## src/rtl/vc_test_mem_copy_engine.sv

```systemverilog
// Word-granular memory copy initiator on the memreq/memresp val/rdy protocol.
// One request is outstanding at a time: read a word, write it back, repeat.
module vc_test_mem_copy_engine #(
   parameter int p_addr_sz     = 8,
   parameter int p_data_sz     = 32,
   parameter int p_count_sz    = 8,
   parameter int c_len_sz      = $clog2(p_data_sz/8),
   parameter int c_req_msg_sz  = 3+p_addr_sz+c_len_sz+p_data_sz,
   parameter int c_resp_msg_sz = 3+c_len_sz+p_data_sz
)(
   input  logic                     clk,
   input  logic                     reset,
   input  logic                     go_val,
   output logic                     go_rdy,
   input  logic [p_addr_sz-1:0]     go_src,
   input  logic [p_addr_sz-1:0]     go_dst,
   input  logic [p_count_sz-1:0]    go_count,
   output logic                     busy,
   output logic                     done,
   output logic                     err,
   output logic                     memreq_val,
   input  logic                     memreq_rdy,
   output logic [c_req_msg_sz-1:0]  memreq_msg,
   input  logic                     memresp_val,
   output logic                     memresp_rdy,
   input  logic [c_resp_msg_sz-1:0] memresp_msg
);

   localparam logic [2:0]           c_type_read  = 3'd0;
   localparam logic [2:0]           c_type_write = 3'd1;
   localparam logic [p_addr_sz-1:0] c_stride     = p_addr_sz'(p_data_sz/8);

   typedef enum logic [2:0] {IDLE, RD_REQ, RD_WAIT, WR_REQ, WR_WAIT, DONE} state_t;

   state_t                 state, state_n;
   logic [p_addr_sz-1:0]   src_q, dst_q;
   logic [p_count_sz-1:0]  rem_q;
   logic [p_data_sz-1:0]   word_q;
   logic                   err_q;

   logic [2:0]             req_type;
   logic [p_addr_sz-1:0]   req_addr;
   logic [p_data_sz-1:0]   req_data;
   logic [2:0]             resp_type;
   logic [p_data_sz-1:0]   resp_data;
   logic                   unused_resp_len;

   assign resp_type       = memresp_msg[c_resp_msg_sz-1 -: 3];
   assign resp_data       = memresp_msg[p_data_sz-1:0];
   assign unused_resp_len = ^memresp_msg[p_data_sz +: c_len_sz];

   // Length is always zero: the engine only moves full words.
   assign memreq_msg = {req_type, req_addr, {c_len_sz{1'b0}}, req_data};
   assign err        = err_q;

   always_ff @(posedge clk) begin
      if (reset) state <= IDLE;
      else       state <= state_n;
   end

   always_comb begin
      state_n     = state;
      go_rdy      = 1'b0;
      busy        = 1'b0;
      done        = 1'b0;
      memreq_val  = 1'b0;
      memresp_rdy = 1'b0;
      req_type    = c_type_read;
      req_addr    = src_q;
      req_data    = '0;
      case (state)
         IDLE: begin
            go_rdy      = 1'b1;
            memresp_rdy = 1'b1;   // stray responses are drained here
            if (go_val) state_n = (go_count == '0) ? DONE : RD_REQ;
         end
         RD_REQ: begin
            busy       = 1'b1;
            memreq_val = 1'b1;
            if (memreq_rdy) state_n = RD_WAIT;
         end
         RD_WAIT: begin
            busy        = 1'b1;
            memresp_rdy = 1'b1;
            if (memresp_val) state_n = WR_REQ;
         end
         WR_REQ: begin
            busy       = 1'b1;
            memreq_val = 1'b1;
            req_type   = c_type_write;
            req_addr   = dst_q;
            req_data   = word_q;
            if (memreq_rdy) state_n = WR_WAIT;
         end
         WR_WAIT: begin
            busy        = 1'b1;
            memresp_rdy = 1'b1;
            if (memresp_val) state_n = (rem_q == p_count_sz'(1)) ? DONE : RD_REQ;
         end
         DONE: begin
            done    = 1'b1;
            state_n = IDLE;
         end
         default: state_n = IDLE;
      endcase
   end

   always_ff @(posedge clk) begin
      if (reset) begin
         src_q  <= '0;
         dst_q  <= '0;
         rem_q  <= '0;
         word_q <= '0;
         err_q  <= 1'b0;
      end else begin
         case (state)
            IDLE: if (go_val) begin
               src_q <= go_src;
               dst_q <= go_dst;
               rem_q <= go_count;
               err_q <= 1'b0;
            end
            RD_WAIT: if (memresp_val) begin
               word_q <= resp_data;
               if (resp_type != c_type_read) err_q <= 1'b1;
            end
            WR_WAIT: if (memresp_val) begin
               if (resp_type != c_type_write) err_q <= 1'b1;
               src_q <= src_q + c_stride;
               dst_q <= dst_q + c_stride;
               rem_q <= rem_q - 1'b1;
            end
            default: ;
         endcase
      end
   end

   always_ff @(posedge clk) begin
      if (!reset) begin
         assert (!$isunknown(go_val));
         assert (!$isunknown(memreq_rdy));
         assert (!$isunknown(memresp_val));
      end
   end

endmodule

```

## config.mk

```make
export PLATFORM = asap7
export DESIGN_NAME = vc_test_mem_copy_engine
export DESIGN_NICKNAME = d
export VERILOG_FILES = /design/src/rtl/vc_test_mem_copy_engine.sv
export SDC_FILE = /design/constraint.sdc
export NUM_CORES = 1
export LEC_CHECK = 0
export BUFFER_PORTS_ARGS = -buffer_cell BUFx2_ASAP7_75t_R
export CAP_MARGIN = 20
export CORE_MARGIN = 1
export CORE_UTILIZATION = 35
export CORNER = TC
export DETAILED_ROUTE_END_ITERATION = 7
export GPL_ROUTABILITY_DRIVEN = 0
export PLACE_DENSITY_LB_ADDON = 0.08
export SLEW_MARGIN = 10
export SYNTH_ARGS = -nofsm -noshare
export SYNTH_HDL_FRONTEND = slang
export SYNTH_SLANG_ARGS = --single-unit
```

## constraint.sdc

```tcl
# times in ps, capacitances in fF
create_clock -name clk -period 385 [get_ports clk]
set_input_delay 57.75 -clock clk [delete_from_list [all_inputs] [get_ports clk]]
set_output_delay 57.75 -clock clk [all_outputs]
set_load 1 [all_outputs]
```

## asap7_excerpts/config.mk

```make
# From asap7/config.mk (excerpt)
# The design's config.mk overrides what is set with ?=.
export DONT_USE_CELLS          = *x1p*_ASAP7* *xp*_ASAP7*
export DONT_USE_CELLS          += SDF* ICG*
export IO_PLACER_H             ?= M4
export IO_PLACER_V             ?= M5
export PLACE_DENSITY ?= 0.60
export MIN_ROUTING_LAYER       ?= M2
export MIN_CLK_ROUTING_LAYER   ?= M4
export MAX_ROUTING_LAYER       ?= M7
```

## asap7_excerpts/tech.lef

```lef
# From asap7/lef/asap7_tech_1x_201209.lef (excerpt)
LAYER M2
  TYPE ROUTING ;
  DIRECTION HORIZONTAL ;
  WIDTH 0.018 ;
  PITCH 0.045 0.036 ;
END M2
LAYER M3
  TYPE ROUTING ;
  DIRECTION VERTICAL ;
  PITCH 0.036 ;
  WIDTH 0.018 ;
END M3
LAYER M4
  TYPE ROUTING ;
  DIRECTION HORIZONTAL ;
  PITCH 0.048 ;
  WIDTH 0.024 ;
END M4
LAYER M5
  TYPE ROUTING ;
  DIRECTION VERTICAL ;
  PITCH 0.048 ;
  WIDTH 0.024 ;
END M5
LAYER M6
  TYPE ROUTING ;
  DIRECTION HORIZONTAL ;
  PITCH 0.064 ;
  WIDTH 0.032 ;
END M6
LAYER M7
  TYPE ROUTING ;
  DIRECTION VERTICAL ;
  PITCH 0.064 ;
  WIDTH 0.032 ;
  TYPE ROUTING ;
  DIRECTION VERTICAL ;
END M7
# From asap7/lef/asap7sc7p5t_28_R_1x_220121a.lef (excerpt)
SITE asap7sc7p5t
  CLASS CORE ;
  SIZE 0.054 BY 0.270 ;
END asap7sc7p5t
```

## asap7_excerpts/setRC.tcl

```tcl
# From asap7/setRC.tcl (excerpt)
# kohm/um and fF/um, for estimates until the routed wires are extracted.
set_layer_rc -layer M2 -resistance 4.62311E-02 -capacitance 1.84542E-01
set_layer_rc -layer M3 -resistance 3.63251E-02 -capacitance 1.53955E-01
set_layer_rc -layer M4 -resistance 2.03083E-02 -capacitance 1.89434E-01
set_layer_rc -layer M5 -resistance 1.93005E-02 -capacitance 1.71593E-01
set_layer_rc -layer M6 -resistance 1.18619E-02 -capacitance 1.76146E-01
set_layer_rc -layer M7 -resistance 1.25311E-02 -capacitance 1.47030E-01
set_wire_rc -signal -resistance 3.23151E-02 -capacitance 1.73323E-01
set_wire_rc -clock -resistance 5.13971E-02 -capacitance 1.44549E-01
```

## asap7_excerpts/cells.lib

```liberty
/* Parts of the Liberty data used for synthesis and timing (excerpt, values as in the source).
   Cells: for some kinds of gate, the type with the most total area after synthesis of run 1. It
   also covers part of the worst setup path after synthesis of run 1. Some of that path's arcs have
   their delay table, with only the index points near the path's slews and loads. Further tables are
   examples, with their first few index points only. Units and nominal conditions, the same in each
   file, are given once. Everything else is left out. */
/* asap7/lib/NLDM/asap7sc7p5t_INVBUF_RVT_TT_nldm_220122.lib.gz */
library (asap7sc7p5t_INVBUF_RVT_TT_nldm_211120) {
  delay_model : table_lookup;
  capacitive_load_unit (1,ff);
  leakage_power_unit : "1pW";
  time_unit : "1ps";
  voltage_unit : "1V";
  nom_temperature : 25;
  nom_voltage : 0.7;
  operating_conditions (PVT_0P7V_25C) {
    process : 1;
    temperature : 25;
    voltage : 0.7;
  }
  lu_table_template (delay_template_7x7_x1) {
    variable_1 : input_net_transition;
    variable_2 : total_output_net_capacitance;
  }
  cell (INVx3_ASAP7_75t_R) {
    area : 0.0729;
    pin (Y) {
      direction : output;
      function : "!A";
      max_capacitance : 92.16;
      timing () {
        related_pin : "A";
        timing_sense : negative_unate;
        timing_type : combinational;
        cell_rise (delay_template_7x7_x1) {
          index_1 ("20, 40");
          index_2 ("1.44, 2.88, 5.76");
          values ( \
            "9.74644, 12.6132, 17.0909", \
            "12.9711, 17.0825, 23.2044" \
          );
        }
      }
    }
    pin (A) {
      direction : input;
      capacitance : 1.76686;
      rise_capacitance : 1.76574;
      fall_capacitance : 1.76686;
    }
  }
}
/* asap7/lib/NLDM/asap7sc7p5t_OA_RVT_TT_nldm_211120.lib.gz */
library (asap7sc7p5t_OA_RVT_TT_nldm_211120) {
  power_lut_template (power_template_7x7_x1) {
    variable_1 : input_transition_time;
    variable_2 : total_output_net_capacitance;
  }
  cell (OA211x2_ASAP7_75t_R) {
    area : 0.11664;
    leakage_power () {
      value : 158.446;
    }
    pin (Y) {
      direction : output;
      function : "(A1 * B * C) + (A2 * B * C)";
      max_capacitance : 92.16;
      internal_power () {
        related_pin : "C";
        when : "(!A1 * A2 * B)";
        rise_power (power_template_7x7_x1) {
          index_1 ("5, 10, 20");
          index_2 ("1.44, 2.88, 5.76");
          values ( \
            "0.182451, 0.188444, 0.196101", \
            "0.18054, 0.186668, 0.194851", \
            "0.179179, 0.184837, 0.192528" \
          );
        }
      }
    }
    pin (A1) {
      direction : input;
      capacitance : 0.488092;
      rise_capacitance : 0.483123;
      fall_capacitance : 0.488092;
    }
    pin (A2) {
      direction : input;
      capacitance : 0.516908;
      rise_capacitance : 0.516651;
      fall_capacitance : 0.516908;
    }
    pin (B) {
      direction : input;
      capacitance : 0.393812;
      rise_capacitance : 0.393812;
      fall_capacitance : 0.387549;
    }
    pin (C) {
      direction : input;
      capacitance : 0.404454;
      rise_capacitance : 0.404454;
      fall_capacitance : 0.395856;
    }
  }
}
/* asap7/lib/NLDM/asap7sc7p5t_SEQ_RVT_TT_nldm_220123.lib */
library (asap7sc7p5t_SEQ_RVT_TT_nldm_220123) {
  lu_table_template (delay_template_7x7) {
    variable_1 : input_net_transition;
    variable_2 : total_output_net_capacitance;
  }
  power_lut_template (passive_power_template_7x1) {
    variable_1 : input_transition_time;
  }
  cell (DFFHQNx1_ASAP7_75t_R) {
    area : 0.2916;
    leakage_power () {
      value : 229.737;
    }
    pin (QN) {
      direction : output;
      function : "IQN";
      max_capacitance : 46.08;
      timing () {
        related_pin : "CLK";
        timing_sense : non_unate;
        timing_type : rising_edge;
        cell_fall (delay_template_7x7) {
          index_1 ("5, 10");
          index_2 ("2.88, 5.76, 11.52");
          values ( \
            "58.9449, 71.3712, 92.0028", \
            "60.6831, 73.1098, 93.7363" \
          );
        }
      }
    }
    pin (CLK) {
      direction : input;
      capacitance : 0.474736;
      rise_capacitance : 0.474467;
      fall_capacitance : 0.474736;
      internal_power () {
        when : "(!D * !QN)";
        fall_power (passive_power_template_7x1) {
          index_1 ("5, 10");
          values ( \
            "0.573837, 0.570405" \
          );
        }
      }
    }
    pin (D) {
      direction : input;
      capacitance : 0.558822;
      rise_capacitance : 0.558822;
      fall_capacitance : 0.555706;
    }
    ff (IQN,IQNN) {
      clocked_on : "CLK";
      next_state : "!D";
    }
  }
}
/* asap7/lib/NLDM/asap7sc7p5t_SIMPLE_RVT_TT_nldm_211120.lib.gz */
library (asap7sc7p5t_SIMPLE_RVT_TT_nldm_211120) {
  lu_table_template (delay_template_7x7_x1) {
    variable_1 : input_net_transition;
    variable_2 : total_output_net_capacitance;
  }
  cell (NAND2x1_ASAP7_75t_R) {
    area : 0.08748;
    leakage_power () {
      value : 91.2355;
    }
    pin (Y) {
      direction : output;
      function : "(!A) + (!B)";
      max_capacitance : 46.08;
      timing () {
        related_pin : "B";
        timing_sense : negative_unate;
        timing_type : combinational;
        cell_fall (delay_template_7x7_x1) {
          index_1 ("5, 10, 20");
          index_2 ("0.72, 1.44");
          values ( \
            "6.5223, 8.65977", \
            "8.14373, 10.2745", \
            "10.2158, 13.1088" \
          );
        }
      }
    }
    pin (A) {
      direction : input;
      capacitance : 0.990183;
      rise_capacitance : 0.990183;
      fall_capacitance : 0.953971;
    }
    pin (B) {
      direction : input;
      capacitance : 0.990331;
      rise_capacitance : 0.988843;
      fall_capacitance : 0.990331;
    }
  }
  cell (OR3x1_ASAP7_75t_R) {
    area : 0.08748;
    pin (Y) {
      direction : output;
      function : "(A) + (B) + (C)";
      max_capacitance : 46.08;
      timing () {
        related_pin : "B";
        timing_sense : positive_unate;
        timing_type : combinational;
        cell_fall (delay_template_7x7_x1) {
          index_1 ("10, 20, 40");
          index_2 ("0.72, 1.44");
          values ( \
            "28.5706, 32.1562", \
            "30.9661, 34.5532", \
            "35.4464, 39.0772" \
          );
        }
      }
    }
    pin (A) {
      direction : input;
      capacitance : 0.591509;
      rise_capacitance : 0.591509;
      fall_capacitance : 0.589412;
    }
    pin (B) {
      direction : input;
      capacitance : 0.553062;
      rise_capacitance : 0.541743;
      fall_capacitance : 0.553062;
    }
    pin (C) {
      direction : input;
      capacitance : 0.553348;
      rise_capacitance : 0.540973;
      fall_capacitance : 0.553348;
    }
  }
}
```

Word level (Yosys, flattened, before mapping)
Index checks and enable logic that the tools add are counted.
{"block": "word_totals", "regBits": 60, "inputBits": 66, "out_inout_bits": 51, "elab_cells": 66}
{"block": "classes", "add_sub_neg": 3, "eq_ne": 14, "muxes": 31, "n_reduce_logical": 12}
{"operator": "$mux 8", "count": 7}
{"operator": "$pmux 8 s2", "count": 3}
{"operator": "$mux 32", "count": 1}
{"operator": "$mux 3", "count": 7}
{"operator": "$add 8x3->8 const B", "count": 2}
{"operator": "$pmux 3 s5", "count": 1}
{"operator": "$ne 2x2->1 const B", "count": 7}
{"operator": "$mux 1", "count": 11}
{"operator": "$eq 8x1->1 const B", "count": 1}
{"operator": "$logic_not 8->1", "count": 1}
{"operator": "$sub 8x1->8 const B", "count": 1}
{"operator": "$eq 3x2->1 const B", "count": 2}
{"operator": "$eq 3x3->1 const B", "count": 2}
{"operator": "$reduce_and 6->1", "count": 1}
{"operator": "$reduce_bool 3->1", "count": 2}
{"operator": "$reduce_and 5->1", "count": 1}
{"operator": "$reduce_or 4->1", "count": 1}
{"operator": "$eq 3x1->1 const B", "count": 1}
{"operator": "$logic_not 3->1", "count": 1}
{"operator": "$ne 3x1->1 const B", "count": 1}
{"operator": "$pmux 1 s3", "count": 1}
{"operator": "$reduce_and 3->1", "count": 1}
{"operator": "$reduce_or 3->1", "count": 1}
{"operator": "$reduce_and 2->1", "count": 1}
{"operator": "other kinds (2)", "count": 2}

Logic depth before layout (Yosys ltp)
Gate-level depths: netlist of run 1.
{"block": "logic_depth", "ltp_word": 4, "depth_mapped": 7, "ltp_nobuf": 5}

Worst setup path after synthesis of run 1
Ideal clock, no wire load.
{"block": "synth_timing", "path_kind": "reg2out", "from": "register state[1]", "to": "output port memreq_msg[37]", "arrival_ps": 219.0, "t_required_ps": 327.2, "slack_ps": 108.2, "path_stages_with_launch": 8, "path_buffers": 3, "path_cell_list": "DFFHQNx1 BUFx3 OR3x1 BUFx3 INVx3 BUFx6f NAND2x1 OA21x2"}
{"block": "synth_via", "elab_chain_cells": 2}
{"element": "start, declared", "line": "35", "text": "state_t state, state_n;"}
{"element": "start signal, assigned", "line": "58", "text": "else state <= state_n;"}
{"element": "$eq 3x2->1", "line": "71", "text": "case (state)"}
{"element": "$mux 8", "line": "71"}
{"element": "end, declared", "line": "23", "text": "output logic [c_req_msg_sz-1:0] memreq_msg,"}
Every way passes these cells.

Worst setup path in the final report of run 1
{"block": "layout_timing", "from": "register state[2]", "to": "output port memreq_msg[41]"}
Same word-level chain as after synthesis.

The excerpt's cells in the synthesized netlist of run 1
{"lib_cell": "DFFHQNx1", "count": 60, "total_area_um2": 17.496}
{"lib_cell": "OA211x2", "count": 55, "total_area_um2": 6.415}
{"lib_cell": "NAND2x1", "count": 44, "total_area_um2": 3.849}
{"lib_cell": "OR3x1", "count": 12, "total_area_um2": 1.050}
{"lib_cell": "INVx3", "count": 2, "total_area_um2": 0.146}
{"lib_cell": "types not in the excerpt (33)", "count": 230, "total_area_um2": 23.649}
{"lib_cell": "all cells", "count": 403, "total_area_um2": 52.605}

Cell delays on the worst setup path before layout of run 1
Ideal clock, no wire load.
{"block": "synth_path_start", "path_kind": "reg2out", "launch_clk_at_ps": 0.0}
{"lib_cell": "DFFHQNx1", "pins": "CLK -> QN", "edges": "rise -> fall", "in_slew_ps": 0.0, "fanout": 3, "output_load_fF": 3.48, "cell_delay_ps": 59.8}
{"lib_cell": "BUFx3", "pins": "A -> Y", "edges": "fall -> fall", "in_slew_ps": 38.7, "fanout": 10, "output_load_fF": 5.58, "cell_delay_ps": 33.8}
{"lib_cell": "OR3x1", "pins": "B -> Y", "edges": "fall -> fall", "in_slew_ps": 17.8, "fanout": 1, "output_load_fF": 0.63, "cell_delay_ps": 30.0}
{"lib_cell": "BUFx3", "pins": "A -> Y", "edges": "fall -> fall", "in_slew_ps": 11.4, "fanout": 9, "output_load_fF": 8.73, "cell_delay_ps": 28.2}
{"lib_cell": "INVx3", "pins": "A -> Y", "edges": "fall -> rise", "in_slew_ps": 23.9, "fanout": 6, "output_load_fF": 4.64, "cell_delay_ps": 16.4}
{"lib_cell": "BUFx6f", "pins": "A -> Y", "edges": "rise -> rise", "in_slew_ps": 19.4, "fanout": 10, "output_load_fF": 7.87, "cell_delay_ps": 23.5}
{"lib_cell": "NAND2x1", "pins": "B -> Y", "edges": "rise -> fall", "in_slew_ps": 15.9, "fanout": 1, "output_load_fF": 0.57, "cell_delay_ps": 8.8}
{"lib_cell": "OA21x2", "pins": "B -> Y", "edges": "fall -> fall", "in_slew_ps": 11.9, "fanout": 1, "output_load_fF": 1.00, "cell_delay_ps": 18.5}
{"block": "synth_capture", "arrival_ps": 219.0, "t_required_ps": 327.2, "slack_ps": 108.2}

==> metrics.yaml, run 1 <==
start_kind: "flip-flop"
dp.cells: 571
power_uw: 769
cts_buffer_depth: 2
yosys_warnings: 1
synthSimpleGateAreaFrac_pct: 27.6
die_height_um: 14.3
hold_viol: 0
grt_pass1_vias: 3725
fin_crit_ps: 364
diodes: 0
die_x_um: 14.3
root_buffer: "BUFx4"
overflow: 0
cts_hold_buffers: 0
worstPathCellList: "INVx3, OR3x1, BUFx4f, AOI21x1, BUFx2"
multiInputGateArea_sq_um: 29.3
routedWlPerCell_um: 2.01
dp_hpwl_um: 820
worstPathMaxFanout: 35
power.density_mw_per_mm2: 12400
syn_area_sq_um: 52.6
arrival_ps: 306
fillers: 777
die_area_sq_um: 203
grt_usage_pct: 7.07
worstPathRequired_ps: 327
p_seq_share_pct: 37.4
combPwrFrac_pct: 44.1
syn_to_final_growth_pct: 17.5
synth_cell_types: 38
synth_comb_area_leader: "compound AO/OA/AOI/OAI gates"
post-route-period-util_pct: 94.5
worstSkewPairLatency_ps: 61
rows: 45
rsz0062_at_grt: "no"
synthAdderAreaFrac_pct: 0
drive_gt1_share_pct: 47.7
worstMarginPinSlew_ps: 161
start_util_pct: 35.5
htree_levels: 3
synth_area_per_cell_sq_um: 0.131
routed_wl_um: 1190
cts_tree: "done"
relSlewSlack_pct: 49.8
finalSetupViolCount: 0
vias: 4122
yosys.area_share.xor_xnor_pct: 0.305
crit_path_max_incr_delay_ps: 62
via_per_inst: 6.97
finalNonFillerCells: 591
hold_class: "in -> reg"
dr.pass1.iters: 4
ys_seq_area_share_pct: 33.3
io_pins: 117
numPortBuffers: 110
crit_slowest_cell: "DFFHQNx1"
drv_slew: 0
p_sw_share_pct: 36.5
synthArstFlopShare_pct: 0
endpoint_kind: "primary output"
finalSetupTns_ps: 0
cap_violations: 0
worstSetupPathType: "reg -> out"
ir_drop_mv: 2.81
nets: 563
syn-instance-count: 403
dr.first_iter.drc_count: 117
clkPwrFrac_pct: 18.6
drc: 0
synthFlopType: "DFFHQNx1"
coreArea_sq_um: 148
grt_pass1_wl_um: 1850
path_clk_slew_ps: 19
grt_start_max_net_pins: 65
timing.fmax_mhz: 2750
cts.sinks: 60
switchingPower_uw: 281
p_int_uw: 488
finClkSkew_ps: 3.16
p_leak_uw: 0.0536
ys_ff_latch: 60
seqCellArea_sq_um: 17.5
status: "completed"
antenna_left: 0
synth_compound_area_share_pct: 27.8
cts_buffers: 9
-- per-layer routing --
layer	track usage [%]	wire [um]
M2	16.4	503
M4	2.33	102
M6	0	0
M3	12.6	520
M7	0	0
M5	3.43	63
-- power groups by stage --
stage | Clock [uW] | Combinational (uW) | Sequential, uW
after floorplan | 0 | 312 | 288
final | 143 | 339 | 287
after global placement | 0 | 328 | 299
after detailed placement | 0 | 329 | 299
after global routing | 153 | 356 | 290
after CTS | 147 | 330 | 291
-- per-stage QoR --
| stage | instance area, sq um | utilization, % | setup slack, ps | hold slack (ps) |
|---|---|---|---|---|
| 6_report | 61.8 | 41.7 | 21.1 | 19.1 |
| 5_1_grt | 61.8 | 41.7 | 4.90 | 17.2 |
| 4_1_cts | 61.3 | 41.4 | 0.0425 | 17.3 |
| 3_5_place_dp | 59.6 | 40.2 | 63.1 | 64.6 |
| 3_3_place_gp | 59.6 | 40.2 | 62.8 | 64.2 |
| 2_1_floorplan | 52.7 | - | 108 | 61.0 |
-- final timing paths --
path | from | endpoint | slack [ps] | cells after the start
max | state[2] | memreq_msg[41] | 21 | 5
min reg2reg | dst_q[7] | dst_q[7] | 65 | 1
min | reset | state[2] | 19 | 2
max reg2reg | state[2] | rem_q[3] | 65 | 5
-- final cells by class --
type,instances,share of cell area (%)
tie cells,4,0.283
multi-input cells,272,47.5
inverters,29,2.22
flip-flops and latches,60,28.4
clock buffers,15,2.76
repair buffers,121,14.7
well taps,90,4.25
-- synthesized netlist by cell type, drive strengths merged (5+ instances only) --
cell type | n | area [sq um]
AND2 | 11 | 1.08
AND3 | 14 | 1.22
AND4 | 11 | 1.12
AO21 | 7 | 0.612
AO32 | 6 | 0.700
AOI221 | 5 | 1.02
BUF | 41 | 4.36
DFFHQN | 60 | 17.5
INV | 29 | 1.37
NAND2 | 46 | 4.14
NOR2 | 36 | 3.15
OA21 | 20 | 2.04
OA211 | 55 | 6.42
OA31 | 6 | 1.31
OR3 | 12 | 1.05
OR4 | 17 | 1.74
-- cell families (layout without fill, tap and decap cells) --
kind of cell,count (synthesis),after routing
xor gates and xnor gates,1,1
buffers and inverters,70,165
and+or+nand+nor,155,155
DFF,60,60
AOI/OAI and AO/OA,116,116
other,1,4
-- flip-flops by register name, indices dropped and copies added (netlist names) --
name    cells
src_q       8
dst_q       8
word_q     32
state       3
err         1
rem_q       8
-- worst max-delay path: cells and delay by family (launching register included) --
family	cells	cell delay, ps
DFF	1	62
buffers and inverters	3	92
AOI/OAI and AO/OA	1	25
and+or+nand+nor	1	43
-- cell usage in the layout, fill, tap and decap left out, types with 2 or more instances in the layout --
master,instances
OA31x2,6
BUFx10,2
OR5x1,2
AND2x4,2
NAND2x2,2
NOR3x1,2
INVx3,2
AOI221x1,5
TIELOx1,4
AO32x1,6
AOI211x1,4
DFFHQNx2,2
AOI21x1,4
AO22x1,2
OR3x1,12
OAI22x1,2
AO21x1,7
BUFx2,112
AND5x1,2
INVx1,26
AND2x2,9
OA21x2,20
BUFx3,9
AND3x1,14
OA211x2,55
NOR2x1,36
OR4x1,17
DFFHQNx1,58
AND4x1,11
BUFx4f,3
BUFx4,9
NAND2x1,44
OAI21x1,3
-- repair_timing --
| item | CTS | global route |
|---|---|---|
| setup buffers | 0 | 5 |
| setup endpoints to repair | 26 | 31 |
| gates resized for setup | 2 | 2 |
(Power assumes the default switching activity.)
==> inputs of run 2 (changes only) <==
ABC_CLOCK_PERIOD_IN_PS = 385   (was not set)
SETUP_SLACK_MARGIN = 50.0   (was not set)
==> run 2 against run 1 <==
  * Cell count increased by 0.17%
  * First-iteration DRC count is 6.0% lower
  * Maximum frequency rose by 11%
  * Clock power about the same
  * Worst hold slack better by 0.14 ps
  * Global-route usage up 0.10 points
  * Die area unchanged
  * Combinational power increased by 1%
  * Worst setup slack improved by 36 ps
  * Largest cell class unchanged
  * Highest routed layer unchanged
==> metrics.yaml, run 2 (synthesis results as in run 1) <==
fin_crit_ps: 328
path_clk_slew_ps: 19
path_common_cell: "INVx3"
reg2reg_slack_ps: 68
arrival_ps: 270
via_per_inst: 6.88
die_x_um: 14.3
syn_to_final_growth_pct: 18.2
crit_slowest_cell: "DFFHQNx1"
dr.pass1.iters: 4
start_kind: "flip-flop"
finalSetupViolCount: 0
dr_wl_m4_um: 101
rsz0062_at_grt: "yes"
power.density_mw_per_mm2: 12400
diodes: 0
crit_path_max_incr_delay_ps: 62
cts_buffer_depth: 2
start_util_pct: 35.5
worstPathMaxFanout: 8
grt_pass1_wl_um: 1880
cts_tree: "done"
root_buffer: "BUFx4"
cts.sinks: 60
dp_hpwl_um: 820
vias: 4075
dr.first_iter.drc_count: 110
finalSetupTns_ps: 0
numPortBuffers: 110
endpoint_kind: "primary output"
wl_m2_um: 511
worstPathRequired_ps: 327
htree_levels: 3
path_buf_inv: 3
hold_class: "in -> reg"
overflow: 0
status: "completed"
hold_viol: 0
p_leak_uw: 0.0549
wl_m3_um: 532
die_height_um: 14.3
largest_reg_flops: 32
nets: 564
grt_start_max_net_pins: 65
cts_buffers: 9
finClkSkew_ps: 3.26
layout_commonest_cell: "BUFx2"
relSlewSlack_pct: 50.8
multiInputGateArea_sq_um: 29.4
die_area_sq_um: 203
drive_gt1_share_pct: 48.0
coreArea_sq_um: 148
cap_violations: 0
routed_wl_um: 1210
power_uw: 773
post-route-period-util_pct: 85.1
worstPathCellList: "INVx3, OR3x2, INVx3, AND2x2, AOI21x1, BUFx2"
ir_drop_mv: 2.93
worstSkewPairLatency_ps: 61
cpLargestDelayFamily: "simple AND/OR/NAND/NOR gates"
antenna_left: 0
worstSetupPathType: "reg -> out"
io_pins: 117
drv_slew: 0
worstMarginPinSlew_ps: 158
fillers: 774
routedWlPerCell_um: 2.04
drc: 0
timing.fmax_mhz: 3050
top_register: "word_q"
seqCellArea_sq_um: 17.5
rows: 45
layout_common_cells: "112 x BUFx2, 58 x DFFHQNx1, 55 x OA211x2"
grt_pass1_vias: 3771
grt_usage_pct: 7.17
-- run 2: metrics by stage --
step	utilization [%]	hold slack [ps]	instance area, sq um	instances	setup WS (ps)
3_3_place_gp	40.2	64.2	59.6	571	62.8
3_5_place_dp	40.2	64.6	59.6	571	63.1
4_1_cts	41.7	17.3	61.9	591	56.0
6_report	41.9	19.2	62.2	592	57.4
2_1_floorplan	-	61.0	52.7	406	108
5_1_grt	41.9	17.2	62.2	592	42.5
-- run 2: final cells by class --
type / instances / share of cell area [%]
multi-input combinational: 272 / 47.2
sequential: 60 / 28.2
timing repair buffer: 121 / 15.0
tap: 90 / 4.22
clock buffer: 15 / 2.74
inverter: 29 / 2.20
tie: 4 / 0.281
timing repair inverter: 1 / 0.0938
-- run 2: path summary, 6_finish.rpt --
check,depth (start not counted),to,startpoint
min,2,state[2],reset
max,6,memreq_msg[41],state[2]
max reg2reg,5,rem_q[3],state[2]
min reg2reg,1,dst_q[7],dst_q[7]
-- run 2: per-layer routing --
layer	global-route usage, %	vias up	share of wire, %
M6	0	0	0
M1	-	1632	-
M7	0	-	0
M5	3.43	0	5.1
M3	13.0	245	44
M4	2.33	70	8.4
M2	16.5	2128	42
-- run 2: repair_timing --
action | in CTS | in global routing
gates resized for setup | 9 | 4
pin swaps | 0 | 2
setup buffers | 4 | 0
hold buffers | 0 | 0
gates cloned | 1 | 1
setup endpoints to repair | 41 | 30
-- run 2: report_power, final --
group | switching (uW) | internal (uW) | leakage (uW)
Sequential | 36.3 | 250 | 0.0134
Combinational | 181 | 164 | 0.0393
Clock | 64.5 | 78.0 | 0.00210
==> inputs of run 3 (changes only) <==
BUFFER_PORTS_ARGS = not set   (was -buffer_cell BUFx2_ASAP7_75t_R)
CORE_ASPECT_RATIO = 1.4   (was not set)
DONT_BUFFER_PORTS = 1   (was not set)
==> run 3 against run 2 <==
  * Final area down 10%
  * First-iteration DRC count down 9.1%
  * Largest power group unchanged
  * Critical endpoint is now busy
  * Cell count is 15% lower
  * Sequential power hardly changed
  * Largest cell class unchanged
==> metrics.yaml, run 3 (synthesis results as in run 1) <==
status: "completed"
vias: 3776
switchingPower_uw: 286
dr.pass1.iters: 4
p_sw_share_pct: 35.5
post-route-period-util_pct: 83.5
die_x_um: 12.4
timing.fmax_mhz: 3110
dp_slack_ps: 93.8
drv_slew: 0
layout_common_cells: "59 x DFFHQNx1, 55 x OA211x2, 44 x NAND2x1"
finalNonFillerCells: 506
dp_hpwl_um: 876
syn_to_final_growth_pct: 6.10
ir_drop_mv: 3.09
via_per_inst: 7.46
relSlewSlack_pct: 57.9
combPwrFrac_pct: 40.0
dp.cells: 482
worstSkewPairLatency_ps: 62
worstSetupPathType: "reg -> out"
grt_pass1_wl_um: 1870
start_util_pct: 35.6
routedWlPerCell_um: 2.49
seqCellArea_sq_um: 17.5
cts_buffers: 9
die_height_um: 16.5
antenna_left: 0
root_buffer: "BUFx4"
power_uw: 807
cts.sinks: 60
cap_violations: 0
clkPwrFrac_pct: 24.2
nets: 462
p_int_uw: 521
grt_usage_pct: 7.36
finClkSkew_ps: 4.12
rsz0062_at_grt: "no"
cts_tree: "done"
cts_buffer_depth: 2
endpoint_kind: "primary output"
fin_crit_ps: 321
rows: 53
drc: 0
diodes: 0
grt_pass1_vias: 3505
overflow: 0
routed_wl_um: 1260
p_leak_uw: 0.0464
top_register: "word_q"
path_clk_slew_ps: 22
htree_levels: 3
die_area_sq_um: 204
worstMarginPinSlew_ps: 135
hold_viol: 0
worstPathMaxFanout: 35
power.density_mw_per_mm2: 14500
worstPathRequired_ps: 327
worst_slack_ps: 63.5
arrival_ps: 264
dr.first_iter.drc_count: 100
layout_commonest_cell: "DFFHQNx1"
io_pins: 117
grt_start_max_net_pins: 65
hold_class: "in -> reg"
numPortBuffers: 0
finalSetupTns_ps: 0
multiInputGateArea_sq_um: 29.3
start_kind: "flip-flop"
fillers: 734
p_seq_share_pct: 35.7
largest_reg_flops: 32
finalCoreUtilization_pct: 37.8
drive_gt1_share_pct: 34.5
finalSetupViolCount: 0
coreArea_sq_um: 148
==> run 3: cell types whose count changed in the layout (fill, tap and decap cells not counted) <==
cell | previous run | this run
BUFx6f | 1 | 3
BUFx24 | 0 | 2
BUFx2 | 112 | 1
AND2x6 | 1 | 0
AND2x4 | 1 | 2
DFFHQNx1 | 58 | 59
BUFx3 | 8 | 15
BUFx8 | 1 | 0
DFFHQNx2 | 2 | 1
BUFx16f | 1 | 0
==> run 3: worst paths after layout <==
check,slack [ps],endpoint,cells after the start,from
max,64,busy,3,state[0]
min,4,rem_q[2],2,go_count[2]
min reg2reg,65,dst_q[7],1,dst_q[7]
max reg2reg,85,word_q[30],6,state[0]
==> run 3: what timing repair did <==
item,4_1_cts,5_1_grt
endpoints found under the hold margin,5,0
setup endpoints to repair,33,38
pin swaps,0,1
gates cloned,1,0
setup buffers,2,5
hold buffers,1,0
resized for setup,7,0
==> run 3: cell type report <==
cell class | instances | area share [%]
Tie cell | 4 | 0.313
Timing Repair Buffer | 19 | 3.27
Clock buffer | 15 | 4.36
Multi-Input combinational cell | 272 | 52.6
Timing Repair inverter | 1 | 0.104
Inverter | 29 | 2.46
Tap cell | 106 | 5.54
Sequential cell | 60 | 31.4
==> run 3: metal layers <==
layer / global-route usage (%) / wire [um] / vias to the layer above
M2: 14.6 / 444 / 2047
M7: 0 / 0 / -
M3: 14.9 / 599 / 233
M4: 3.14 / 128 / 68
M5: 3.35 / 88 / 0
M6: 0 / 0 / 0
M1: - / - / 1428
==> run 3: critical path, stage by stage (launching register included) <==
cell and delay, ps:
DFFHQNx1 78, BUFx3 35, AND2x4 41, XNOR2x2 46
==> run 3: stage by stage <==
step | instance area (sq um) | hold WS [ps]
floorplan | 52.7 | 61.0
global placement | 52.5 | 55.4
detailed placement | 52.5 | 56.1
CTS | 55.4 | 1.62
global route | 55.8 | 1.03
finish | 55.8 | 4.06
==> run 3: power by group through the flow <==
| stage | clock network [uW] | logic, uW | registers [uW] |
|---|---|---|---|
| detailed placement | 0 | 311 | 298 |
| global placement | 0 | 310 | 299 |
| CTS | 199 | 317 | 288 |
| global route | 205 | 338 | 291 |
| finish | 196 | 323 | 288 |
| floorplan | 0 | 312 | 288 |
